[config.mk]
export PLATFORM = asap7
export DESIGN_NAME = fetch_stage
export DESIGN_NICKNAME = d
export VERILOG_FILES = /design/src/rtl/fetch_stage.sv
export SDC_FILE = /design/constraint.sdc
export NUM_CORES = 1
export LEC_CHECK = 0
export BUFFER_PORTS_ARGS = -buffer_cell BUFx2_ASAP7_75t_R
export CORE_MARGIN = 1
export CORE_UTILIZATION = 40
export CORNER = BC
export CTS_BUF_LIST = BUFx16f_ASAP7_75t_R
export CTS_CLUSTER_SIZE = 24
export DETAILED_ROUTE_END_ITERATION = 8
export GPL_ROUTABILITY_DRIVEN = 0
export HOLD_SLACK_MARGIN = 6.0
export PLACE_DENSITY = 0.66
export SYNTH_ARGS = -nofsm -noshare
export SYNTH_HDL_FRONTEND = slang
export SYNTH_SLANG_ARGS = --single-unit
[constraint.sdc]
# times in ps, capacitances in fF
create_clock -name i_clk -period 390 [get_ports i_clk]
set_input_delay 39 -clock i_clk [delete_from_list [all_inputs] [get_ports i_clk]]
set_output_delay 39 -clock i_clk [all_outputs]
set_load 5 [all_outputs]
[src/rtl/fetch_stage.sv]
// Instruction-fetch stage: owns the word-addressed PC, fetches over a req/ack
// handshake, loads IF/ID, squashes wrong-path responses and buffers one word under stall.
module fetch_stage #(
    parameter int unsigned                PC_WIDTH = 32,
    parameter int unsigned                IWIDTH   = 32,
    parameter logic [PC_WIDTH-1:0]        RESET_PC = '0
) (
    input  logic                i_clk,
    input  logic                i_rst,
    input  logic                i_stall,
    input  logic                i_change_pc,
    input  logic [PC_WIDTH-1:0] i_pc_target,
    output logic                o_imem_req,
    output logic [PC_WIDTH-1:0] o_imem_addr,
    input  logic                i_imem_ack,
    input  logic [IWIDTH-1:0]   i_imem_data,
    output logic                o_valid,
    output logic [PC_WIDTH-1:0] o_pc,
    output logic [IWIDTH-1:0]   o_instr
);

    typedef enum logic [1:0] {
        ST_IDLE = 2'd0,
        ST_REQ  = 2'd1,
        ST_HOLD = 2'd2
    } state_e;

    state_e                state_q,   state_d;
    logic                  req_q,     req_d;
    logic [PC_WIDTH-1:0]   addr_q,    addr_d;
    logic [PC_WIDTH-1:0]   redir_q,   redir_d;
    logic                  squash_q,  squash_d;
    logic [IWIDTH-1:0]     hold_q,    hold_d;
    logic [PC_WIDTH-1:0]   hold_pc_q, hold_pc_d;
    logic                  valid_q,   valid_d;
    logic [PC_WIDTH-1:0]   pc_q,      pc_d;
    logic [IWIDTH-1:0]     instr_q,   instr_d;

    logic                  ifid_free_s;
    logic [PC_WIDTH-1:0]   addr_inc_s;

    assign ifid_free_s = !valid_q || !i_stall;
    assign addr_inc_s  = addr_q + PC_WIDTH'(1);

    // Next-state, PC and IF/ID update logic.
    always_comb begin
        state_d   = state_q;
        addr_d    = addr_q;
        redir_d   = redir_q;
        squash_d  = squash_q;
        hold_d    = hold_q;
        hold_pc_d = hold_pc_q;
        valid_d   = valid_q;
        pc_d      = pc_q;
        instr_d   = instr_q;

        case (state_q)
            ST_IDLE: begin
                state_d = ST_REQ;
                if (i_change_pc) begin
                    addr_d = i_pc_target;
                end else begin
                    addr_d = addr_q;
                end
            end

            ST_REQ: begin
                if (i_imem_ack) begin
                    if (i_change_pc) begin
                        addr_d   = i_pc_target;
                        squash_d = 1'b0;
                        valid_d  = 1'b0;
                        instr_d  = '0;
                    end else if (squash_q) begin
                        // Response belongs to the wrong path; resume at the saved target.
                        addr_d   = redir_q;
                        squash_d = 1'b0;
                        if (ifid_free_s) begin
                            valid_d = 1'b0;
                            instr_d = '0;
                        end else begin
                            valid_d = valid_q;
                        end
                    end else if (ifid_free_s) begin
                        valid_d = 1'b1;
                        pc_d    = addr_q;
                        instr_d = i_imem_data;
                        addr_d  = addr_inc_s;
                    end else begin
                        hold_d    = i_imem_data;
                        hold_pc_d = addr_q;
                        addr_d    = addr_inc_s;
                        state_d   = ST_HOLD;
                    end
                end else begin
                    if (i_change_pc) begin
                        // Request still in flight: keep the address, drop its reply later.
                        redir_d  = i_pc_target;
                        squash_d = 1'b1;
                        valid_d  = 1'b0;
                        instr_d  = '0;
                    end else if (valid_q && !i_stall) begin
                        valid_d = 1'b0;
                        instr_d = '0;
                    end else begin
                        valid_d = valid_q;
                    end
                end
            end

            ST_HOLD: begin
                if (i_change_pc) begin
                    valid_d = 1'b0;
                    instr_d = '0;
                    addr_d  = i_pc_target;
                    state_d = ST_REQ;
                end else if (!i_stall) begin
                    valid_d = 1'b1;
                    pc_d    = hold_pc_q;
                    instr_d = hold_q;
                    state_d = ST_REQ;
                end else begin
                    state_d = ST_HOLD;
                end
            end

            default: begin
                state_d = ST_IDLE;
            end
        endcase

        req_d = (state_d == ST_REQ);
    end

    // State and pipeline registers.
    always_ff @(posedge i_clk or posedge i_rst) begin
        if (i_rst) begin
            state_q   <= ST_IDLE;
            req_q     <= 1'b0;
            addr_q    <= RESET_PC;
            redir_q   <= '0;
            squash_q  <= 1'b0;
            hold_q    <= '0;
            hold_pc_q <= '0;
            valid_q   <= 1'b0;
            pc_q      <= '0;
            instr_q   <= '0;
        end else begin
            state_q   <= state_d;
            req_q     <= req_d;
            addr_q    <= addr_d;
            redir_q   <= redir_d;
            squash_q  <= squash_d;
            hold_q    <= hold_d;
            hold_pc_q <= hold_pc_d;
            valid_q   <= valid_d;
            pc_q      <= pc_d;
            instr_q   <= instr_d;
        end
    end

    assign o_imem_req  = req_q;
    assign o_imem_addr = addr_q;
    assign o_valid     = valid_q;
    assign o_pc        = pc_q;
    assign o_instr     = instr_q;

endmodule

# Word level (Yosys, flattened, before mapping)
# Cells that the tools add are included.
dict set report classes {
  n_reduce_logical 15
  bitwise_logic 4
  n_mux 41
  n_eq_ne 13
  add_sub_neg 1
}
# cell count
set op_table {}
lappend op_table {{two-way mux 32 bit} 19}
lappend op_table {{case mux 32 bit (2 select lines)} 3}
lappend op_table {{adder 32 x 1 -> 32 bit (second input constant)} 1}
lappend op_table {{two-way mux 2 bit} 6}
lappend op_table {{!= test 2 bit (second input constant)} 6}
lappend op_table {{two-way mux 1 bit} 11}
lappend op_table {{!= test 4 bit (second input constant)} 2}
lappend op_table {{AND reduction 7 bit} 1}
lappend op_table {{case mux 2 bit (3 select lines)} 1}
lappend op_table {{AND reduction 3 bit} 2}
lappend op_table {{nonzero test 2 bit} 3}
lappend op_table {{AND reduction 5 bit} 1}
lappend op_table {{equality test 2 x 1 -> 1 bit (second input constant)} 2}
lappend op_table {{NOT 1 bit} 4}
lappend op_table {{AND reduction 4 bit} 1}
lappend op_table {{!= test 3 bit (second input constant)} 1}
lappend op_table {{equality test 2 bit (second input constant)} 1}
lappend op_table {{zero test 1 bit} 2}
lappend op_table {{zero test 2 bit} 1}
lappend op_table {{!= test 2 x 1 -> 1 bit (second input constant)} 1}
lappend op_table {{case mux 1 bit (2 select lines)} 1}
lappend op_table {{AND reduction 2 bit} 1}
lappend op_table {{OR reduction 2 bit} 1}
lappend op_table {{logical AND 1 bit} 1}
lappend op_table {{logical OR 1 bit} 1}
dict set report totals {
  inputBits 69
  register_bits 197
  elab_cells 84
}

# Depth between registers and ports, before layout
# Gate-level depths: netlist (run 1).
dict set report logic_depth {
  ltp_word 8
  depth_mapped 9
  mapped_depth_nobuf 5
}

# Least setup slack after synthesis (run 1)
# OpenSTA, ideal clock, no wires.
dict set report synth_path {
  path_type {reg-to-reg}
  start {reg addr_q[1] (netlist: o_imem_addr[1])}
  end {reg addr_q[30] (netlist: o_imem_addr[30])}
  slack_ps 154.7
  stages_incl_launch_ff 7
  arrival_time_ps 229.3
  path_cell_list {DFFASRHQNx1 OR5x1 BUFx3 OR4x1 OR4x1 OR4x1 OA211x2}
}
dict set report synth_via {
  elab_chain_cells 5
}
# item line_no
set synth_rtl {}
lappend synth_rtl {{start, declared} 30} ;# logic [PC_WIDTH-1:0] addr_q, addr_d;
lappend synth_rtl {{start signal, assigned} 151} ;# addr_q <= addr_d;
lappend synth_rtl {{adder 32 x 1 -> 32 bit} 43} ;# assign addr_inc_s = addr_q + PC_WIDTH'(1);
lappend synth_rtl {{two-way mux 32 bit} 74} ;# end else if (squash_q) begin
lappend synth_rtl {{two-way mux 32 bit} 69} ;# if (i_change_pc) begin
lappend synth_rtl {{two-way mux 32 bit} 68} ;# if (i_imem_ack) begin
lappend synth_rtl {{case mux 32 bit (2 select lines)} 57} ;# case (state_q)
# Every way passes these cells. The select of a mux whose other input is x is not followed.
# A chain may end at the register's enable or synchronous reset.

# Final worst setup path (run 1)
# Same ends and word-level chain as after synthesis.

==> results of run 1 <==
[sequential cells by signal, indices dropped and copies added, names as in the netlist]
name         cells
state_q          2
hold_pc_q       32
o_imem_addr     32
hold_q          32
redir_q         32
squash_q         1
o_pc            32
o_instr         32
o_valid          1
[final timing paths]
kind / start / end / slack [ps] / cells after the start
worst max-delay path: o_imem_addr[1]$_DFFE_PP0P_ / o_imem_addr[30]$_DFFE_PP0P_ / 94 / 5
worst min-delay path: i_pc_target[22] / redir_q[22]$_DFFE_PP0P_ / 16 / 3
worst max register to register: o_imem_addr[1]$_DFFE_PP0P_ / o_imem_addr[30]$_DFFE_PP0P_ / 94 / 5
worst min register to register: o_valid$_DFFE_PP0P_ / o_valid$_DFFE_PP0P_ / 44 / 1
max in group asynchronous: i_rst / o_pc[11]$_DFFE_PP0P_ / 269 / 4
min in group asynchronous: i_rst / redir_q[6]$_DFFE_PP0P_ / 27 / 3
[metal layers]
| layer | track usage (%) | vias up | wire length, µm |
|---|---|---|---|
| M1 | - | 4244 | - |
| M2 | 23.2 | 6463 | 1390 |
| M3 | 17.8 | 772 | 1660 |
| M4 | 2.87 | 128 | 409 |
| M5 | 2.71 | 0 | 119 |
| M6 | 0 | 0 | 0 |
| M7 | 0 | - | 0 |
[worst register-to-register path, stage by stage, from the launching register on]
cell and delay (ps):
DFFASRHQNx1 58, OR5x1 56, OR4x1 68, OR4x1 54
OR4x1 29, OA211x2 26
[stage by stage]
stage | total power, mW | setup WS [ps]
finish | 3.49 | 93.8
global route | 3.61 | 88.7
CTS | 3.51 | 98.8
detailed placement | 2.72 | 102
global placement | 2.71 | 106
floorplan | 2.44 | 155
[what timing repair did]
item | 4_1_cts | 5_1_grt
hold buffers | 50 | 0
hold endpoints to repair | 37 | 0
resized for setup | 0 | 0
setup endpoints to repair | 0 | 0
[cells in the mapped netlist]
cell type	count	area share (%)
NOR2x1	43	2.4
XNOR2x2	11	1.1
OA21x2	195	13
OR5x1	6	0.46
TIEHIx1	1	0.028
OR4x1	18	1.2
NOR3x1	1	0.10
OR2x2	9	0.51
AO22x1	9	0.77
NAND2x1	106	6.0
INVx1	146	4.2
AND2x2	4	0.23
AO221x1	4	0.38
OA211x2	12	0.91
AO21x1	102	5.8
AND4x1	2	0.13
BUFx3	6	0.34
AOI221x1	2	0.27
AO32x1	33	2.5
OAI21x1	33	2.5
OA22x2	2	0.19
DFFASRHQNx1	196	48
AOI21x1	4	0.30
OA31x2	3	0.43
OR3x1	52	3.0
BUFx2	79	3.7
AND3x1	21	1.2
[cells by family (layout without fill, tap and decap cells)]
| family | Yosys count | count (layout) |
|---|---|---|
| buffers and inverters | 231 | 412 |
| other | 1 | 196 |
| AO/OA/AOI/OAI | 399 | 399 |
| XOR/XNOR | 11 | 11 |
| flip-flops | 196 | 196 |
| AND/OR/NAND/NOR | 262 | 262 |
[cell type report]
class	count	area share [%]
Sequential cell	196	39.8
Multi-Input combinational cell	672	35.8
Timing Repair Buffer	234	9.63
Tie cell	196	4.60
Inverter	146	3.45
Clock buffer	17	2.92
Tap cell	144	2.25
Clock inverter	15	1.46
[power breakdown]
part	internal (mW)	switching (mW)	total, mW
clock network	0.427	0.346	0.773
registers	1.13	0.210	1.34
logic	0.645	0.732	1.38
==> metrics.md, run 1 <==
| Metric | Value |
|---|---|
| Hold violation count in the final report | 0 |
| Number of buffers added on ports | 166 |
| Share of cells above drive strength 1 | 34.1% |
| Number of levels in the clock H-tree | 4 |
| Worst-Skew Late Latency | 50 ps |
| Arithmetic-cell share of the synthesized area counting full adders, half adders and majority gates | 0% |
| Number of buffers created by CTS | 17 |
| Top achievable clock speed | 3380 MHz |
| Synthesized area divided by synthesized cell count | 0.140 µm² |
| Most common cell after layout, fill and taps aside | BUFx2 |
| Flip-flop and latch count after synthesis | 196 |
| Clock period minus worst slack | 296 ps |
| Starting utilization of the core area | 40.5% |
| Multi-input gate area in the final layout | 66.8 µm² |
| Final standard cell utilization of the core | 49.1% |
| Worst EP arrival | 340 ps |
| Combined buffer and inverter count along the critical path | 0 |
| Number of placed cells counting well taps | 1538 |
| Layout overhead on the synthesized area | 21.3% |
| Clock transition at the register clock pins on the worst setup and hold paths after CTS | 12 ps |
| Global router's overall resource usage | 9.42% |
| Critical path launch point type | register |
| Pwr Density | 18700 nW/µm² |
| Die ar. | 467 µm² |
| Transition time at the pin with the least slew margin | 188 ps |
| Die height | 21.6 µm |
| Boundary pin count | 167 |
| Chain of cells forming the critical path | OR5x1, OR4x1, OR4x1, OR4x1, OA211x2 |
| Simple logic cell fraction of the synthesized area | 15.3% |
| Clk sink count | 196 |
| Worst slew margin | 41.2% |
| Hold_ws | 15.8 ps |
| Worst setup path class | register to register |
| Tcrit/Tclk final | 76.0% |
| Main combinational cell family by area after synthesis | compound AO/OA/AOI/OAI gates |
| Die width | 21.6 µm |
| Antenna Violating Nets Remaining | 0 |
| Count of filler cells inserted in the layout | 2017 |
| Congestion Overflow GR | 0 |
| CTS tree | done |
| Worst IR drop on VDD | 7230 µV |
| Parity-gate share of the synthesized area counting xor and xnor cells | 1.15% |
| Per-cell via count in the routed design | 7.16 |
| Maximum number of pins on one net before global-route repair | 97 |
| Crit-path most repeated cell | OR4x1 |
| Total Wirelength | 3.57 mm |
| Clock root buffer | BUFx16f |
| Critical path fanouts, max | 14 |
| DR DRC count | 0 |
| Library cell contributing the largest single delay on the critical path | OR4x1 |
| Finished Layout Cells | 1620 |
| Crit path largest cell delay | 67 ps |
| Outcome | complete, no violations |
| Final clock skew | 5.38 ps |
| Kind of end point of the critical path | register |
| Number of max-cap violations | 0 |
| Sequential cell area fraction in the yosys report | 48.3% |
| Standard cell area after detailed placement | 175 µm² |
| Number of global-route vias before repair | 10400 |
| 1st-iter DRT viols | 336 |
| Leading cell types in the layout, fill and taps excluded | 216 x BUFx2, 196 x DFFASRHQNx1, 196 x TIEHIx1, 195 x OA21x2, 146 x INVx1 |
| Placement row count | 72 |
| Final Net Count | 1532 |
| Number of detailed-routing iterations run before antenna repair | 4 |
| Synth unique cells | 27 |
| Netlist Area Pre-Place | 154 µm² |
| Cell class contributing the biggest share of worst-path delay | simple AND/OR/NAND/NOR gates |
| Antenna diode instance count | 0 |
| Crit path required time | 434 ps |
| Final Instance Area | 186 µm² |
| Area inside the core boundary | 380 µm² |
| Detailed-route via count | 11600 |
| Setup tns final | 0 ps |
| Deepest clock path buffer count | 2 |
| Global-route wire length before repair | 5.58 mm |
| Final setup viols | 0 |
| Unrepaired setup endpoints after global routing | no |
| Number of warnings reported in the yosys synthesis log | 1 |
| Routed wirelength normalized by instance count | 2.21 µm |
| Compound-gate portion of the synthesized area | 27.0% |
| Half-perimeter wire length after detailed placement | 2.40 mm |
| Post-CTS setup-driven buffer insertion count | 0 |
| Post-synthesis instance total | 1100 |
| Min-delay worst type | input pin to register |
| Area taken by flip-flops and latches | 74.3 µm² |
| P_leak | 88.0 nW |
| Final slew viol count | 0 |
Power figures use the tool's default switching activity.
==> run 2, diff against run 1 <==
ABC_AREA = 1   (was unset)
PLACE_DENSITY = 0.63   (was 0.66)
clock period = 310 ps   (was 390 ps; I/O delays follow)
==> metrics.md, run 2 <==
| Metric | Value |
|---|---|
| Outcome | complete, no violations |
| Final Instance Area | 204 µm² (+9.6%) |
| Clock root buffer | BUFx16f |
| Flip-flop and latch count after synthesis | 196 (unchanged) |
| Worst setup path class | register to register |
| Critical path launch point type | register |
| Final Net Count | 1723 (+12%) |
| Cell types occupying the most area after synthesis | DFFASRHQNx1 43%, AO21x1 8.0%, AOI21x1 6.6%, NOR2x1 6.3%, OAI21x1 6.2% |
| Final clock skew | 8.13 ps (+2.75 ps) |
| Commonest cells post-synth | 196 x DFFASRHQNx1, 175 x INVx1, 157 x AO21x1 |
| Synthesized area divided by synthesized cell count | 0.136 µm² (-2.5%) |
| Starting utilization of the core area | 40.5% (about the same) |
| Most common cell after layout, fill and taps aside | BUFx2 |
| Maximum number of pins on one net before global-route repair | 98 (+1.0%) |
| Number of buffers created by CTS | 17 (unchanged) |
| Worst EP arrival | 293 ps (-47 ps) |
| Layout overhead on the synthesized area | 19.1% |
| Tcrit/Tclk final | 83.9% (+7.9 points) |
| Unrepaired setup endpoints after global routing | no |
| Transition time at the pin with the least slew margin | 218 ps (+29.8 ps) |
| Flop2flop setup slack | 50 ps (-44 ps) |
| Congestion Overflow GR | 0 (unchanged) |
| Hold violation count in the final report | 0 (unchanged) |
| Crit path required time | 343 ps (-91 ps) |
| Most common cell in the synthesized netlist | DFFASRHQNx1 |
| Number of global-route vias before repair | 11600 (+11%) |
| Chain of cells forming the critical path | INVx3, AND3x4, OA211x2, NOR2x2, NAND2x2, BUFx6f, NOR2x2, NOR2x2 |
| Standard cell area after detailed placement | 192 µm² (+9.9%) |
| Min-delay worst type | input pin to asynchronous set/reset pin |
| P_leak | 95.2 nW (+8.3%) |
| Share of cells above drive strength 1 | 27.4% (-6.7 points) |
| Netlist Area Pre-Place | 172 µm² (+12%) |
| Number of warnings reported in the yosys synthesis log | 1 (unchanged) |
| Cell class contributing the biggest share of worst-path delay | simple AND/OR/NAND/NOR gates |
| Half-perimeter wire length after detailed placement | 2.86 mm (+19%) |
| Leading cell types in the layout, fill and taps excluded | 248 x BUFx2, 196 x DFFASRHQNx1, 196 x TIEHIx1, 174 x INVx1, 157 x AO21x1 |
| Total design power | 3.45 mW (-1.2%) |
| Deepest clock path buffer count | 2 (unchanged) |
| Placement row count | 76 (+5.6%) |
| Pwr Density | 16900 nW/µm² (-9.9%) |
| Synth top area share | 43.3% (-5.1 points) |
| Crit path largest cell delay | 63 ps (-3 ps) |
| Global-route wire length before repair | 6.41 mm (+15%) |
| Number of placed cells counting well taps | 1705 (+11%) |
| Post-synthesis instance total | 1260 (+15%) |
| Library cell contributing the largest single delay on the critical path | DFFASRHQNx1 |
| Die height | 22.7 µm (+5.1%) |
| Worst slew margin | 31.9% (-9.3 points) |
| Number of levels in the clock H-tree | 4 (unchanged) |
| Hold_ws | 1.32 ps (-14.5 ps) |
| Area inside the core boundary | 424 µm² (+12%) |
| CTS tree | done |
| Crit-path most repeated cell | NOR2x2 |
| DR DRC count | 0 (unchanged) |
| Finished Layout Cells | 1819 (+12%) |
| Flip-flop cell with the highest count after synthesis | DFFASRHQNx1 |
| Startpoint of the most critical register-to-register path | state_q[0]$_DFF_PP0_ |
| Final setup viols | 0 (unchanged) |
| Async set-or-reset flop fraction in the synthesized netlist | 100% (unchanged) |
| Number of buffers added on ports | 166 (unchanged) |
| Worst IR drop on VDD | 7270 µV (+0.64%) |
| Clk sink count | 196 (unchanged) |
| Boundary pin count | 167 (unchanged) |
| Sequential cell area fraction in the yosys report | 43.3% (-5.1 points) |
| Reg2Reg Capture Point | o_instr[18]$_DFFE_PP0P_ |
| Kind of end point of the critical path | register |
| Total Wirelength | 4.15 mm (+16%) |
| Cell count of the worst reg-to-reg path | 8 (+3) |
| Die width | 22.7 µm (+5.1%) |
| Critical path fanouts, max | 13 (-1) |
| Setup tns final | 0 ps (unchanged) |
| Antenna Violating Nets Remaining | 0 (unchanged) |
| 1st-iter DRT viols | 310 (-7.7%) |
| Routed wirelength normalized by instance count | 2.28 µm (+3.4%) |
| Per-cell via count in the routed design | 6.98 (-2.5%) |
| Clock transition at the register clock pins on the worst setup and hold paths after CTS | 11 ps (-2 ps) |
| Synth unique cells | 34 (+26%) |
| Final standard cell utilization of the core | 48.2% (-0.89 points) |
| Clock period minus worst slack | 260 ps (-36.3 ps) |
| Worst setup path startpoint | state_q[0]$_DFF_PP0_ |
| Antenna diode instance count | 0 (unchanged) |
| Cell type with the largest total area after synthesis | DFFASRHQNx1 |
| Global router's overall resource usage | 10.0% (+0.58 points) |
| Worst-Skew Late Latency | 52 ps (+2 ps) |
| Post-route worst setup slack | 50.0 ps (-43.7 ps) |
| Final slew viol count | 0 (unchanged) |
| Post-CTS Resized | 0 (unchanged) |
| Combined buffer and inverter count along the critical path | 2 (+2) |
| Die ar. | 516 µm² (+11%) |
| Top achievable clock speed | 3850 MHz (+14%) |
| Number of detailed-routing iterations run before antenna repair | 4 (unchanged) |
| Worst setup slack before clock tree synthesis | 56.4 ps (-45.2 ps) |
| Number of max-cap violations | 0 (unchanged) |
| Detailed-route via count | 12700 (+9.4%) |
## run 2: cell families (layout without fill, tap and decap cells)
| kind of cell | Yosys count | count (layout) | share of synthesized area (%) |
|---|---|---|---|
| buffers and inverters | 278 | 490 | 9.33 |
| other | 1 | 196 | 0.0255 |
| xor gates and xnor gates | 12 | 12 | 1.12 |
| AOI/OAI and AO/OA | 406 | 406 | 24.9 |
| DFF | 196 | 196 | 43.3 |
| and+or+nand+nor | 367 | 367 | 21.3 |
## run 2: report_power, final
part | switching (mW) | total, mW | internal (mW) | leakage (nW)
sequential | 0.137 | 1.25 | 1.11 | 22.2
clock | 0.415 | 0.939 | 0.524 | 6.29
combinational | 0.789 | 1.26 | 0.472 | 66.7
total | 1.34 | 3.45 | 2.11 | 95.2
## run 2: area by class of cell
| class | instances | area, µm² |
|---|---|---|
| clock inverters | 15 | 1.11 |
| well taps | 152 | 4.43 |
| flip-flops and latches | 196 | 74.3 |
| inverters | 183 | 8.18 |
| repair buffers | 275 | 21.0 |
| multi-input cells | 785 | 81.4 |
| tie cells | 196 | 8.57 |
| clock buffers | 17 | 5.45 |
| fillers | 2263 | 220 |
## run 2: worst min-delay path, stage by stage
cell and delay, ps:
BUFx2 10, BUFx2 14, INVx4 23
## run 2: timing repair
action                                 CTS  global route
endpoints found under the hold margin   95             0
setup endpoints to repair                0             0
hold buffers                            82             0
setup buffers                            0             0
## run 2: layer usage
metal  vias to the layer above  track usage (%)  wire (µm)
M7                           -                0          0
M6                           0                0          0
M5                           0             2.05        104
M4                         110             3.58        398
M3                         735             20.3       2090
M2                        7192             23.0       1560
M1                        4665                -          -
## run 2: worst max path at each step
stage,end,depth (start not counted),slack (ps)
2_1_floorplan,o_instr[10]$_DFFE_PP0P_,8,88
3_3_place_gp,o_instr[28]$_DFFE_PP0P_,8,59
3_5_place_dp,o_instr[28]$_DFFE_PP0P_,8,56
4_1_cts,o_instr[30]$_DFFE_PP0P_,8,54
5_1_grt,o_instr[18]$_DFFE_PP0P_,8,41
6_report,o_instr[18]$_DFFE_PP0P_,8,50
==> run 3, diff against run 2 <==
clock period = 250 ps   (was 310 ps; I/O delays follow)
==> metrics.md, run 3 (synthesis results as in run 2) <==
| Metric | Value |
|---|---|
| Outcome | complete, but fails checks |
| Violated checks | negative setup slack |
| Most common cell after layout, fill and taps aside | BUFx2 |
| Maximum number of pins on one net before global-route repair | 66 (-33%) |
| Count of filler cells inserted in the layout | 2248 (-0.66%) |
| Number of buffers added on ports | 166 (unchanged) |
| Worst setup slack before clock tree synthesis | 15.6 ps (-40.8 ps) |
| Die ar. | 516 µm² (unchanged) |
| Worst EP arrival | 288 ps (-5 ps) |
| Post-route worst setup slack | -6.91 ps (-56.9 ps) |
| Kind of end point of the critical path | register |
| P_leak | 98.9 nW (+3.9%) |
| 1st-iter DRT viols | 268 (-14%) |
| Global router's overall resource usage | 9.73% (-0.27 points) |
| Critical path fanouts, max | 64 (+51) |
| Congestion Overflow GR | 0 (unchanged) |
| Die width | 22.7 µm (unchanged) |
| Total Wirelength | 4.06 mm (-2.2%) |
| Number of buffers created by CTS | 17 (unchanged) |
| Clk sink count | 196 (unchanged) |
| Deepest clock path buffer count | 2 (unchanged) |
| Detailed-route via count | 12700 (-0.094%) |
| Number of levels in the clock H-tree | 4 (unchanged) |
| M2 wire length | 1.51 mm (-2.8%) |
| Worst setup path startpoint | state_q[0]$_DFF_PP0_ |
| Crit path largest cell delay | 63 ps (about the same) |
| DR DRC count | 0 (unchanged) |
| Clock root buffer | BUFx16f |
| Number of max-cap violations | 0 (unchanged) |
| Chain of cells forming the critical path | NAND2x2, BUFx6f, NOR2x1, AO21x1, OAI21x1 |
| Number of detailed-routing iterations run before antenna repair | 4 (unchanged) |
| Per-cell via count in the routed design | 6.82 (-2.4%) |
| Final standard cell utilization of the core | 49.2% (+1.0 points) |
| Standard cell area after detailed placement | 194 µm² (+1.3%) |
| Pwr Density | 20600 nW/µm² (+22%) |
| Area inside the core boundary | 424 µm² (unchanged) |
| Combined buffer and inverter count along the critical path | 1 (-1) |
| Transition time at the pin with the least slew margin | 239 ps (+21.2 ps) |
| Tcrit/Tclk final | 103% (+19 points) |
| Post-CTS setup-driven buffer insertion count | 0 (unchanged) |
| Share of cells above drive strength 1 | 29.2% (+1.8 points) |
| Worst slew margin | 25.3% (-6.6 points) |
| Routed wirelength normalized by instance count | 2.18 µm (-4.5%) |
| Placement row count | 76 (unchanged) |
| Number of global-route vias before repair | 11700 (+0.69%) |
| Worst-Skew Late Latency | 50 ps (-2 ps) |
| Routed wl M3 | 2.04 mm (-2.2%) |
| Boundary pin count | 167 (unchanged) |
| Layout overhead on the synthesized area | 21.6% |
| CTS tree | done |
| Antenna Violating Nets Remaining | 0 (unchanged) |
| Unrepaired setup endpoints after global routing | no |
| Starting utilization of the core area | 40.5% (unchanged) |
| Hold Path Cell Cnt | 3 |
| Crit path required time | 281 ps (-62 ps) |
| Final Net Count | 1766 (+2.5%) |
| Die height | 22.7 µm (unchanged) |
| Cell count of the worst reg-to-reg path | 5 (-3) |
| Critical path launch point type | register |
| Library cell contributing the largest single delay on the critical path | DFFASRHQNx1 |
| Cell class contributing the biggest share of worst-path delay | flip-flops |
| Setup tns final | -60.3 ps (-60.3 ps) |
| Stages on the worst setup path | 5 (-3) |
| Final setup viols | 14 (+14) |
| Hold violation count in the final report | 0 (unchanged) |
| Antenna diode instance count | 0 (unchanged) |
| Top achievable clock speed | 3890 MHz (+1.2%) |
| Startpoint of the most critical register-to-register path | state_q[0]$_DFF_PP0_ |
| Clock period minus worst slack | 257 ps (-3.06 ps) |
| Worst setup path class | register to register |
| Global-route wire length before repair | 6.30 mm (-1.7%) |
| Amount of wire on M4 after detailed routing | 391 µm (-1.8%) |
| Leading cell types in the layout, fill and taps excluded | 269 x BUFx2, 196 x DFFASRHQNx1, 196 x TIEHIx1, 175 x INVx1, 157 x AO21x1 |
| Final clock skew | 7.17 ps (-0.958 ps) |
| Half-perimeter wire length after detailed placement | 2.92 mm (+2.3%) |
| Clock transition at the register clock pins on the worst setup and hold paths after CTS | 11 ps (about the same) |
| Worst IR drop on VDD | 7550 µV (+3.8%) |
| Min-delay worst type | input pin to register |
| Final slew viol count | 0 (unchanged) |
| Final Instance Area | 209 µm² (+2.1%) |
| Worst Hold Launch | i_stall |
-- run 3: changes by cell type in the layout (fill, tap and decap cells not counted), sizes merged --
| cell | previous run | this run |
|---|---|---|
| CKINVDC | 0 | 1 |
| BUF | 292 | 335 |
| INV | 198 | 197 |
-- run 3: repair_timing --
item,CTS,global route
resized for setup,0,0
hold buffers,103,0
endpoints found under the hold margin,165,0
-- run 3: through the flow --
stage,cells,total power [mW],hold slack (ps)
4_1_cts,1862,4.32,6.03
3_5_place_dp,1727,3.13,41.4
3_3_place_gp,1727,3.12,41.4
2_1_floorplan,1455,2.83,27.8
5_1_grt,1862,4.44,6.91
6_report,1862,4.29,10.3
-- run 3: area by class of cell --
cell class	count	area (µm²)	share of cell area (%)
multi-input cells	785	81.4	39.0
flip-flops and latches	196	74.3	35.6
repair buffers	318	25.1	12.0
tie cells	196	8.57	4.11
inverters	183	8.18	3.92
clock buffers	17	5.45	2.61
well taps	152	4.43	2.12
clock inverters	15	1.33	0.636
-- run 3: worst paths after layout --
path                       slack, ps                     end
max in group asynchronous        143  o_instr[7]$_DFFE_PP0P_
setup reg to reg                  -7    o_pc[30]$_DFFE_PP0P_
setup / recovery                  -7    o_pc[30]$_DFFE_PP0P_
min in group asynchronous         12     o_pc[4]$_DFFE_PP0P_
hold reg to reg                   45    o_pc[19]$_DFFE_PP0P_
hold / removal                    10    state_q[1]$_DFF_PP0_
-- run 3: report_power, final --
group / switching [mW] / internal, mW / leakage, nW
clock: 0.504 / 0.649 / 6.31
combinational: 1.00 / 0.608 / 70.4
sequential: 0.153 / 1.38 / 22.2
total: 1.66 / 2.64 / 98.9
-- run 3: tightest hold or removal path: stages --
cell	delay (ps)
BUFx2	11
BUFx2	18
AO21x1	18
-- run 3: layer usage --
layer  share of wire [%]  global-route usage (%)
M2                    37                    22.8
M5                   2.7                    2.28
M3                    50                    20.0
M4                   9.6                    2.52
M7                     0                       0
M6                     0                       0
